This run uses the IHP SG13G2 PDK with a modified .lib file. The gates' delay, capacitance and power values were changed, so the results differ from those of the original IHP SG13G2. The other PDK files (.lef, .gds, wire RC) are unchanged.

### src/rtl/cb_pkg.sv
// Shared constants and helpers for the cb_* register-pipeline blocks.
// Supplies the default word width and a constant-evaluable ceil(log2) helper.
package cb_pkg;

  localparam int CB_DEFAULT_WIDTH = 8;

  // Smallest r with 2**r >= value; usable in parameter/port-width context.
  function automatic int cb_clog2(input int value);
    int r;
    r = 0;
    while ((1 << r) < value) begin
      r = r + 1;
    end
    return r;
  endfunction

endpackage

### src/rtl/cb_dff_stage.sv
// One enable/clear register stage carrying a valid bit and a WIDTH-bit word.
// Data loads only when load=1 so the parent can gate it on the incoming valid.
module cb_dff_stage #(
  parameter int               WIDTH   = 8,
  parameter logic [WIDTH-1:0] RST_VAL = '0
) (
  input  logic             clk,
  input  logic             rst,
  input  logic             en,
  input  logic             clr,
  input  logic             load,
  input  logic             d_valid,
  input  logic [WIDTH-1:0] d_data,
  output logic             q_valid,
  output logic [WIDTH-1:0] q_data
);

  logic             valid_reg;
  logic [WIDTH-1:0] data_reg;

  always_ff @(posedge clk or negedge rst) begin
    if (!rst) begin
      valid_reg <= 1'b0;
      data_reg  <= RST_VAL;
    end else if (clr) begin
      valid_reg <= 1'b0;
      data_reg  <= RST_VAL;
    end else if (en) begin
      valid_reg <= d_valid;
      if (load) begin
        data_reg <= d_data;
      end
    end
  end

  assign q_valid = valid_reg;
  assign q_data  = data_reg;

endmodule

### src/rtl/cb_dff_pipe.sv
// DEPTH-stage valid/data delay pipeline with global stall, sync flush and async reset.
// Define CB_DFF_PIPE_OCC_EN to add the 'occ' output counting valid stages.
module cb_dff_pipe
  import cb_pkg::*;
#(
  parameter int               WIDTH     = CB_DEFAULT_WIDTH,
  parameter int               DEPTH     = 3,
  parameter logic [WIDTH-1:0] RST_VAL   = '0,
  parameter int               GATE_DATA = 0
) (
  input  logic                             clk,
  input  logic                             rst,
  input  logic                             en,
  input  logic                             clr,
  input  logic                             in_valid,
  input  logic [WIDTH-1:0]                 in_data,
`ifdef CB_DFF_PIPE_OCC_EN
  output logic [cb_clog2(DEPTH+1)-1:0]     occ,
`endif
  output logic                             out_valid,
  output logic [WIDTH-1:0]                 out_data
);

  // Link gi feeds stage gi; link DEPTH is the pipeline output.
  logic             valid_link [DEPTH+1];
  logic [WIDTH-1:0] data_link  [DEPTH+1];

  assign valid_link[0] = in_valid;
  assign data_link[0]  = in_data;

  generate
    for (genvar gi = 0; gi < DEPTH; gi++) begin : g_stage
      logic load;
      assign load = (GATE_DATA != 0) ? valid_link[gi] : 1'b1;

      cb_dff_stage #(
        .WIDTH   (WIDTH),
        .RST_VAL (RST_VAL)
      ) u_stage (
        .clk     (clk),
        .rst     (rst),
        .en      (en),
        .clr     (clr),
        .load    (load),
        .d_valid (valid_link[gi]),
        .d_data  (data_link[gi]),
        .q_valid (valid_link[gi+1]),
        .q_data  (data_link[gi+1])
      );
    end
  endgenerate

  assign out_valid = valid_link[DEPTH];
  assign out_data  = data_link[DEPTH];

`ifdef CB_DFF_PIPE_OCC_EN
  localparam int OCC_W = cb_clog2(DEPTH+1);

  logic [OCC_W-1:0] occ_reg;

  // Word enters while one leaves on the same edge: net change is in - out.
  always_ff @(posedge clk or negedge rst) begin
    if (!rst) begin
      occ_reg <= '0;
    end else if (clr) begin
      occ_reg <= '0;
    end else if (en) begin
      occ_reg <= occ_reg + OCC_W'(in_valid) - OCC_W'(valid_link[DEPTH]);
    end
  end

  assign occ = occ_reg;
`endif

endmodule

### config.mk
export PLATFORM = ihp-sg13g2
export DESIGN_NAME = cb_dff_pipe
export DESIGN_NICKNAME = d
export VERILOG_FILES = /design/src/rtl/cb_pkg.sv /design/src/rtl/cb_dff_stage.sv /design/src/rtl/cb_dff_pipe.sv
export SDC_FILE = /design/constraint.sdc
export NUM_CORES = 1
export LEC_CHECK = 0
export CORE_MARGIN = 25
export CORE_UTILIZATION = 30
export DETAILED_ROUTE_END_ITERATION = 8
export DONT_BUFFER_PORTS = 1
export LIB_FILES = /design/modified/sg13g2_stdcell_typ_1p20V_25C.lib
export PLACE_DENSITY = 0.41
export SLEW_MARGIN = 20
export SYNTH_ARGS = -nofsm -noshare
export SYNTH_HDL_FRONTEND = slang
export SYNTH_SLANG_ARGS = --single-unit
export TNS_END_PERCENT = 20
### constraint.sdc
create_clock -name clk -period 0.8 [get_ports clk]
set_input_delay 0.04 -clock clk [delete_from_list [all_inputs] [get_ports clk]]
set_output_delay 0.04 -clock clk [all_outputs]
set_load 0.005 [all_outputs]
### ihp-sg13g2_excerpts/config.mk
# Some lines of ihp-sg13g2/config.mk
# A value set with ?= is a default, which the design's own settings replace.
export DONT_USE_CELLS += \
sg13g2_lgcp_1 \
sg13g2_sighold \
sg13g2_slgcp_1 \
sg13g2_dfrbp_2
export MIN_ROUTING_LAYER    ?= Metal2
export MAX_ROUTING_LAYER    ?= Metal5
### ihp-sg13g2_excerpts/tech.lef
# Some lines of ihp-sg13g2/lef/sg13g2_tech.lef
LAYER Metal2
  TYPE ROUTING ;
  DIRECTION VERTICAL ;
  PITCH 0.48 ;
  WIDTH 0.20 ;
END Metal2
LAYER Metal3
  TYPE ROUTING ;
  DIRECTION HORIZONTAL ;
  PITCH 0.42 ;
  WIDTH 0.20 ;
END Metal3
LAYER Metal4
  TYPE ROUTING ;
  DIRECTION VERTICAL ;
  PITCH 0.48 ;
  WIDTH 0.20 ;
END Metal4
LAYER Metal5
  TYPE ROUTING ;
  DIRECTION HORIZONTAL ;
  PITCH 0.42 ;
  WIDTH 0.20 ;
END Metal5
# Some lines of ihp-sg13g2/lef/sg13g2_stdcell.lef
SITE CoreSite
  CLASS CORE ;
  SIZE 0.48 BY 3.78 ;
END CoreSite
### ihp-sg13g2_excerpts/setRC.tcl
# Some lines of ihp-sg13g2/setRC.tcl
# Resistance in kohm and capacitance in pF, per um of wire. Final timing uses extracted values instead.
set_layer_rc -layer Metal2 -resistance 2.53519E-03 -capacitance 1.69121E-04
set_layer_rc -layer Metal3 -resistance 1.54329E-03 -capacitance 1.82832E-04
set_layer_rc -layer Metal4 -resistance 6.31424E-04 -capacitance 1.66454E-04
set_layer_rc -layer Metal5 -resistance 6.84051E-04 -capacitance 8.57431E-05
set_wire_rc -signal -resistance 2.07259E-03 -capacitance 1.73072E-04
set_wire_rc -clock -resistance 2.48603E-03 -capacitance 1.44812E-04
### ihp-sg13g2_excerpts/modified/cells.lib
/* Modified .lib (not the original IHP SG13G2 values) */
/* Excerpt of the modified library that the flow read. It holds, for a selection of cell families,
   the type with the most instances after synthesis. It also covers part of the worst setup path
   after layout. Delay tables are given for some arcs of that path, cut to the rows and columns near
   its slews and loads. Of an arc's conditions, only those that set its delay on the path are kept.
   The other tables are samples, cut to their first index points. Everything else is left out. */
/* /design/modified/sg13g2_stdcell_typ_1p20V_25C.lib (modified) */
library (sg13g2_stdcell_typ_1p20V_25C) {
  delay_model : table_lookup;
  capacitive_load_unit (1,pf);
  leakage_power_unit : "1pW";
  time_unit : "1ns";
  voltage_unit : "1V";
  nom_voltage : 1.2;
  power_lut_template (POWER_7x7ds1) {
    variable_1 : input_transition_time;
    variable_2 : total_output_net_capacitance;
  }
  lu_table_template (TIMING_DELAY_7x7ds1) {
    variable_1 : input_net_transition;
    variable_2 : total_output_net_capacitance;
  }
  power_lut_template (passive_POWER_7x1ds1) {
    variable_1 : input_transition_time;
  }
  cell (sg13g2_a21oi_1) {
    area : 9.072;
    cell_leakage_power : 99.595;
    pin (Y) {
      direction : "output";
      function : "!((A1*A2)+B1)";
      max_capacitance : 0.3;
      timing () {
        related_pin : "B1";
        timing_sense : negative_unate;
        timing_type : combinational;
        when : "(A1 * !A2)";
        cell_rise (TIMING_DELAY_7x7ds1) {
          index_1 ("0.0186, 0.0966");
          index_2 ("0.001, 0.0234");
          values ( \
            "0.0261086, 0.10495", \
            "0.0421698, 0.12574" \
          );
        }
      }
      internal_power () {
        related_pin : "B1";
        rise_power (POWER_7x7ds1) {
          index_1 ("0.0186, 0.0966");
          index_2 ("0.001, 0.0234, 0.039");
          values ( \
            "0.00242526, 0.00290915, 0.00286451", \
            "0.00236097, 0.00264001, 0.00269195" \
          );
        }
      }
    }
    pin (A1) {
      direction : "input";
      capacitance : 0.00265225;
      rise_capacitance : 0.00262761;
      fall_capacitance : 0.00267689;
    }
    pin (A2) {
      direction : "input";
      capacitance : 0.00268355;
      rise_capacitance : 0.00272432;
      fall_capacitance : 0.00264278;
    }
    pin (B1) {
      direction : "input";
      capacitance : 0.0025329;
      rise_capacitance : 0.00259494;
      fall_capacitance : 0.00247086;
    }
  }
  cell (sg13g2_buf_1) {
    area : 7.2576;
    cell_leakage_power : 89.3568;
    pin (X) {
      direction : "output";
      function : "A";
      max_capacitance : 0.3;
      timing () {
        related_pin : "A";
        timing_sense : positive_unate;
        timing_type : combinational;
        cell_fall (TIMING_DELAY_7x7ds1) {
          index_1 ("0.0186, 0.0966, 0.174");
          index_2 ("0.0234, 0.039, 0.0648");
          values ( \
            "0.0625768, 0.0828089, 0.116097", \
            "0.0824389, 0.102709, 0.136024", \
            "0.0948091, 0.115143, 0.148547" \
          );
        }
      }
    }
    pin (A) {
      direction : "input";
      capacitance : 0.00205968;
      rise_capacitance : 0.00208638;
      fall_capacitance : 0.00203299;
    }
  }
  cell (sg13g2_dfrbpq_1) {
    area : 48.9888;
    cell_leakage_power : 459.464;
    pin (Q) {
      direction : "output";
      function : "IQ";
      max_capacitance : 0.3;
      timing () {
        related_pin : "CLK";
        timing_sense : non_unate;
        timing_type : rising_edge;
        cell_rise (TIMING_DELAY_7x7ds1) {
          index_1 ("0.0186, 0.0966");
          index_2 ("0.001, 0.0234, 0.039");
          values ( \
            "0.0937872, 0.132934, 0.158923", \
            "0.11633, 0.155821, 0.18188" \
          );
        }
      }
    }
    pin (CLK) {
      direction : "input";
      capacitance : 0.00210496;
      rise_capacitance : 0.00225671;
      fall_capacitance : 0.00192791;
      internal_power () {
        rise_power (passive_POWER_7x1ds1) {
          index_1 ("0.0186, 0.0966, 0.174");
          values ( \
            "0.0107154, 0.0103407, 0.0103663" \
          );
        }
      }
    }
    pin (D) {
      direction : "input";
      capacitance : 0.00107891;
      rise_capacitance : 0.00107124;
      fall_capacitance : 0.00108659;
    }
    pin (RESET_B) {
      direction : "input";
      capacitance : 0.00386586;
      rise_capacitance : 0.00387341;
      fall_capacitance : 0.00385957;
    }
    ff (IQ,IQN) {
      clear : "RESET_B'";
      clocked_on : "CLK";
      next_state : "D";
    }
  }
  cell (sg13g2_dlygate4sd3_1) {
    area : 16.3296;
    pin (X) {
      direction : "output";
      function : "A";
      max_capacitance : 0.3;
      timing () {
        related_pin : "A";
        timing_sense : positive_unate;
        timing_type : combinational;
        cell_fall (TIMING_DELAY_7x7ds1) {
          index_1 ("0.0186, 0.0966");
          index_2 ("0.001, 0.0234, 0.039");
          values ( \
            "0.208179, 0.25349, 0.276385", \
            "0.233203, 0.2785, 0.301095" \
          );
        }
      }
    }
    pin (A) {
      direction : "input";
      capacitance : 0.00136659;
      rise_capacitance : 0.00134968;
      fall_capacitance : 0.00138352;
    }
  }
  cell (sg13g2_nand2b_1) {
    area : 9.072;
    cell_leakage_power : 91.3188;
    pin (Y) {
      direction : "output";
      function : "!(!A_N*B)";
      max_capacitance : 0.3;
      timing () {
        related_pin : "A_N";
        timing_sense : positive_unate;
        timing_type : combinational;
        cell_rise (TIMING_DELAY_7x7ds1) {
          index_1 ("0.0186, 0.0966, 0.174");
          index_2 ("0.001, 0.0234, 0.039");
          values ( \
            "0.0453182, 0.10228, 0.140143", \
            "0.0743338, 0.131792, 0.169818", \
            "0.0926333, 0.150617, 0.188583" \
          );
        }
      }
      internal_power () {
        related_pin : "B";
        rise_power (POWER_7x7ds1) {
          index_1 ("0.0186, 0.0966");
          index_2 ("0.001, 0.0234, 0.039");
          values ( \
            "0.00268895, 0.00289047, 0.00285599", \
            "0.00249854, 0.00271686, 0.00274866" \
          );
        }
      }
    }
    pin (A_N) {
      direction : "input";
      capacitance : 0.00172648;
      rise_capacitance : 0.00174952;
      fall_capacitance : 0.00170344;
    }
    pin (B) {
      direction : "input";
      capacitance : 0.00232953;
      rise_capacitance : 0.00242066;
      fall_capacitance : 0.00223842;
    }
  }
}
The following results are with the modified .lib, not the original.
# --- Word-level counts from Yosys, hierarchy flattened ---
# Index checks and enable logic that the tools add are counted.
classes:
  reduce_logical: 1
  mux: 12
ops:
  columns: ["cell", "n"]
  rows:
  - ["2-to-1 mux 8 bit", 6]
  - ["2-to-1 mux 1 bit", 6]
  - ["nonzero test 2 bit", 1]
totals:
  output_inout_bits: 9
  regBits: 27
  wordCells: 19
  input_bits: 13

# --- Longest topological paths before layout ---
depth:
  depth_word: 2
  ltp_mapped: 4
  depth_no_buf: 2

# --- Modules after synthesis ---
# Synthesis repeated with hierarchy kept, for this count alone.
unflattened:
  hier_cells: 121
  hier_area_um2: 2489.4
modules_own_cells:
  columns: ["mod", "area_each_um2", "cells_per_inst", "seq_area_each_um2", "instances"]
  rows:
  - ["cb_dff_stage", 827.4, 40, 440.9, 3]
  - ["cb_dff_pipe", 7.3, 1, 0.0, 1]

# --- Worst setup path before layout ---
# No wires, ideal clock.
synth_timing:
  path_type: "input -> register"
  from: "input en"
  to: "register g_stage[0].u_stage.data_reg[4]"
  path_buffers: 2
  arrival_time_ns: 0.208
  slack_ns: 0.522
  path_stages: 4
  setup_time_ns: 0.070
  required_time_ns: 0.730
  cell_sequence: "buf_16 > buf_16 > nand2b_1 > a21oi_1"
synth_between:
  elab_chain_len: 1
synth_lines:
  columns: ["element", "line", "source"]
  rows:
  - ["start: declaration", "cb_dff_pipe.sv:13", "input logic en,"]
  - ["nonzero test 2 bit (no line)", null, null]
  - ["end signal: assignment", "cb_dff_stage.sv:31", "data_reg <= d_data;"]
  - ["end: declaration", "cb_dff_stage.sv:19", "logic [WIDTH-1:0] data_reg;"]
# No other way between the ends.
# A chain may end at the register's enable or synchronous reset.

# --- Worst setup path after layout ---
layout_timing:
  from: "input clr"
  to: "register g_stage[1].u_stage.valid_reg"
layout_between:
  elab_chain_len: 1
  elab_cells_between_ends: 2
layout_lines:
  columns: ["element", "line", "source"]
  rows:
  - ["start: declaration", "cb_dff_pipe.sv:14", "input logic clr,"]
  - ["2-to-1 mux 1 bit or nonzero test 2 bit (tied branches)", null, null]
  - ["end signal: assignment", "cb_dff_stage.sv:29", "valid_reg <= d_valid;"]
  - ["end: declaration", "cb_dff_stage.sv:18", "logic valid_reg;"]
# Parallel ways exist; a longest one is shown, timed or not.

# --- Cells and area after synthesis, for the excerpt's cell types ---
synth_cell_usage:
  columns: ["cell_type", "n", "total_area_um2"]
  rows:
  - ["dfrbpq_1", 27, 1322.7]
  - ["a21oi_1", 27, 244.9]
  - ["nand2b_1", 27, 244.9]
  - ["buf_1", 10, 72.6]
  - ["types not in the excerpt (4)", 34, 415.5]
  - ["all cells", 125, 2300.7]

# --- Cell delays on the worst setup path of the routed design ---
# Extracted parasitics: loads include the wires, and delays are computed at the effective capacitance, not at the whole load.
layout_launch:
  path_type: "input -> register"
  port_arrival_ns: 0.0400
layout_arcs:
  columns: ["cell_type", "arc", "edge_in_out", "wire_delay_in_ns", "in_slew_ns", "load_cap_pF", "cell_delay_ns", "t_out_ns"]
  rows:
  - ["dlygate4sd3_1", "A -> X", "fall -> fall", 0.0001, 0.0001, 0.0048, 0.2099, 0.2499]
  - ["buf_1", "A -> X", "fall -> fall", 0.0000, 0.0242, 0.0272, 0.0687, 0.3187]
  - ["buf_1", "A -> X", "fall -> fall", 0.0002, 0.0523, 0.0372, 0.0882, 0.4072]
  - ["a21oi_1", "B1 -> Y", "fall -> rise", 0.0004, 0.0700, 0.0028, 0.0434, 0.4509]
layout_path_end:
  arrival_time_ns: 0.4509
  required_time_ns: 0.8333
  slack_ns: 0.3824

The following results are with the modified .lib, not the original.
==> flow_summary.toml <==
[run_status]
status = "finished, violations left"
violations = "hold timing"

[setup_path]
required_ns = 0.83
path_class = "in2reg"
cp-start-kind = "primary input"
r2r_end = "g_stage[2].u_stage.q_data[2]"
r2r_start = "g_stage[2].u_stage.q_data[2]"
crit_end = "g_stage[1].u_stage.q_valid"
critPathCaptureType = "flip-flop"
rrSetupSlack_ns = 0.52
reg2reg_depth = 2
crit_fanout = 8
crit_path_max_incr_delay_ns = 0.21
crit_family = "buffers and inverters"
crit_cells = 4
crit_top_cell = "buf_1"
worst_ep_arrival_time_ns = 0.45
startpoint = "clr"
critPathSlowestCell = "dlygate4sd3_1"
worstPathCellList = "dlygate4sd3_1, buf_1, buf_1, a21oi_1"
crit_buf_inv = 3

[detailed_routing]
postRouteWirelength_mm = 3.32
drt-initial-drc-count = 45
antenna_left = 0
first_pass_iters = 4
via_per_inst = 5.93
wl_per_cell_um = 26.6
drc = 0
routed-via-count = 741

[layout]
fill_cells = 487
fin_util = 0.309
nets = 139
regArea_um2 = 1320
syn2layout_area_growth_pct = -2.92
antennaDiodeCount = 0
multi_input_area_um2 = 686
drive_gt1_frac = 0.0480

[sta]
maxSlewViolCount = 0
rsz0062_at_grt = "false"
fin_crit_sh = 0.522
setup_viol = 0
hold_viol = 11
fmax_mhz = 2390
period_needed_ns = 0.418
slew_headroom = 0.963
fin_hold_ws_ns = -0.00148
drv_fanout = 0
tns_ns = 0
tightest_slew_ns = 0.0934
setup_slack_ns = 0.382
finalClockSkew_ns = 0.00164

[clocking]
cts_sinks = 27
postCtsSetupBuffers = 0
hold_buffers = 6
cts_buffer_depth = 2
cts_resized = 0
cts_tree = "built"
numCtsBuffers = 5
insertion_delay_ns = 0.10
htreeDepth = 2
cts_root_buffer = "buf_4"
clk_pin_slew_worst_paths_ns = 0.03

[grt]
metal4_usage = 0
busiest_layer = "Metal2"
grt_pass1_wl_mm = 5.12
overflow = 0
grt_pass1_vias = 809
antenna_found_initial = 0
grtUsageTotal = 0.0243
metal3_usage = 0.0462
grt_max_degree = 55
gr-usage-metal2 = 0.0515

[synthesis]
syn_inst = 125
ys_types = 8
synth_area_um2 = 2300
synth_nets = 138
syn-mean-instance-area_um2 = 18.4
synth_warnings = 1
ys_seq_area_frac = 0.575
ys_seq_elements = 27

[flow_run]
drv_cap = 0

[floorplanning]
rows = 22
die_area_um2 = 18900
io_pins = 22
die_y_um = 138
start_util = 0.318
chipWidth_um = 138
taps = 0
core_um2 = 7220

[place]
dp_worst_setup_slack_ns = 0.523
finalWeightedCongestion = 0.474
port-buffer-count = 0

[power_and_ir_drop]
power_leakage_nw = 276
total_power_mw = 2.44
ir_drop_v = 0.00613
pwr_density_cell_nw_per_um2 = 1090

[worst_hold_path]
min_path_type = "in2async"
[cell usage in the layout, fill, tap and decap left out]
| cell type | count |
|---|---|
| a21oi_1 | 27 |
| buf_1 | 4 |
| buf_2 | 1 |
| buf_4 | 5 |
| dfrbpq_1 | 27 |
| dlygate4sd3_1 | 7 |
| nand2_1 | 27 |
| nand2b_1 | 27 |
[routing by layer]
layer   share of wire  wire, um  vias to the layer above
Metal5              0         0                        -
Metal4              0         0                        0
Metal3           0.53      1760                        0
Metal2           0.47      1560                      325
Metal1              -         -                      416
[cells in the mapped netlist]
| master | n | area, um2 |
|---|---|---|
| buf_1 | 10 | 72.6 |
| nand2_1 | 27 | 196 |
| buf_4 | 2 | 29.0 |
| buf_2 | 1 | 9.07 |
| nand2b_1 | 27 | 245 |
| buf_16 | 4 | 181 |
| dfrbpq_1 | 27 | 1320 |
| a21oi_1 | 27 | 245 |
[stage by stage]
| step | hold WS, ns | instances | area, um2 |
|---|---|---|---|
| floorplan | 0.0982 | 125 | 2300 |
| global placement | 0.0819 | 108 | 2010 |
| detailed placement | 0.0852 | 108 | 2010 |
| CTS | 0.000430 | 120 | 2190 |
| global route | 0.00133 | 125 | 2230 |
| finish | -0.00148 | 125 | 2230 |
[sequential cells by signal, indices dropped and copies added, names as in the netlist]
name                     count
g_stage.u_stage.q_data      24
g_stage.u_stage.q_valid      3
[layout make-up]
class                   count  area share
multi-input cells          81       0.307
flip-flops and latches     27       0.592
clock buffers               6      0.0366
repair buffers             11      0.0642
[cells by family (layout without fill, tap and decap cells)]
family | after synthesis | count (layout) | share of synthesized area
buf+inv | 17 | 17 | 0.127
simple gates | 54 | 54 | 0.192
flops | 27 | 27 | 0.575
compound gates | 27 | 27 | 0.106
[where the power goes]
group / switching [mW] / total [mW] / internal, mW
clock network: 0.235 / 0.503 / 0.268
logic: 0.0268 / 0.0964 / 0.0696
registers: 0.0113 / 1.84 / 1.83
total: 0.273 / 2.44 / 2.16
[worst min path at each step]
stage | start | to | slack (ns)
finish | rst | g_stage[0].u_stage.q_data[2] | -0.001
global route | rst | g_stage[0].u_stage.q_data[3] | 0.001
CTS | in_data[4] | g_stage[0].u_stage.q_data[4] | 0.0004
detailed placement | clr | g_stage[2].u_stage.q_valid | 0.09
global placement | clr | g_stage[2].u_stage.q_valid | 0.08
floorplan | rst | g_stage[0].u_stage.q_data[0] | 0.1
[worst reg2reg max path: cells and delay by family, from the launching register on]
| kind | cells | stage delay [ns] |
|---|---|---|
| and+or+nand+nor | 1 | 0.05 |
| DFF | 1 | 0.11 |
| AOI/OAI and AO/OA | 1 | 0.04 |
Power figures use the tool's default switching activity.
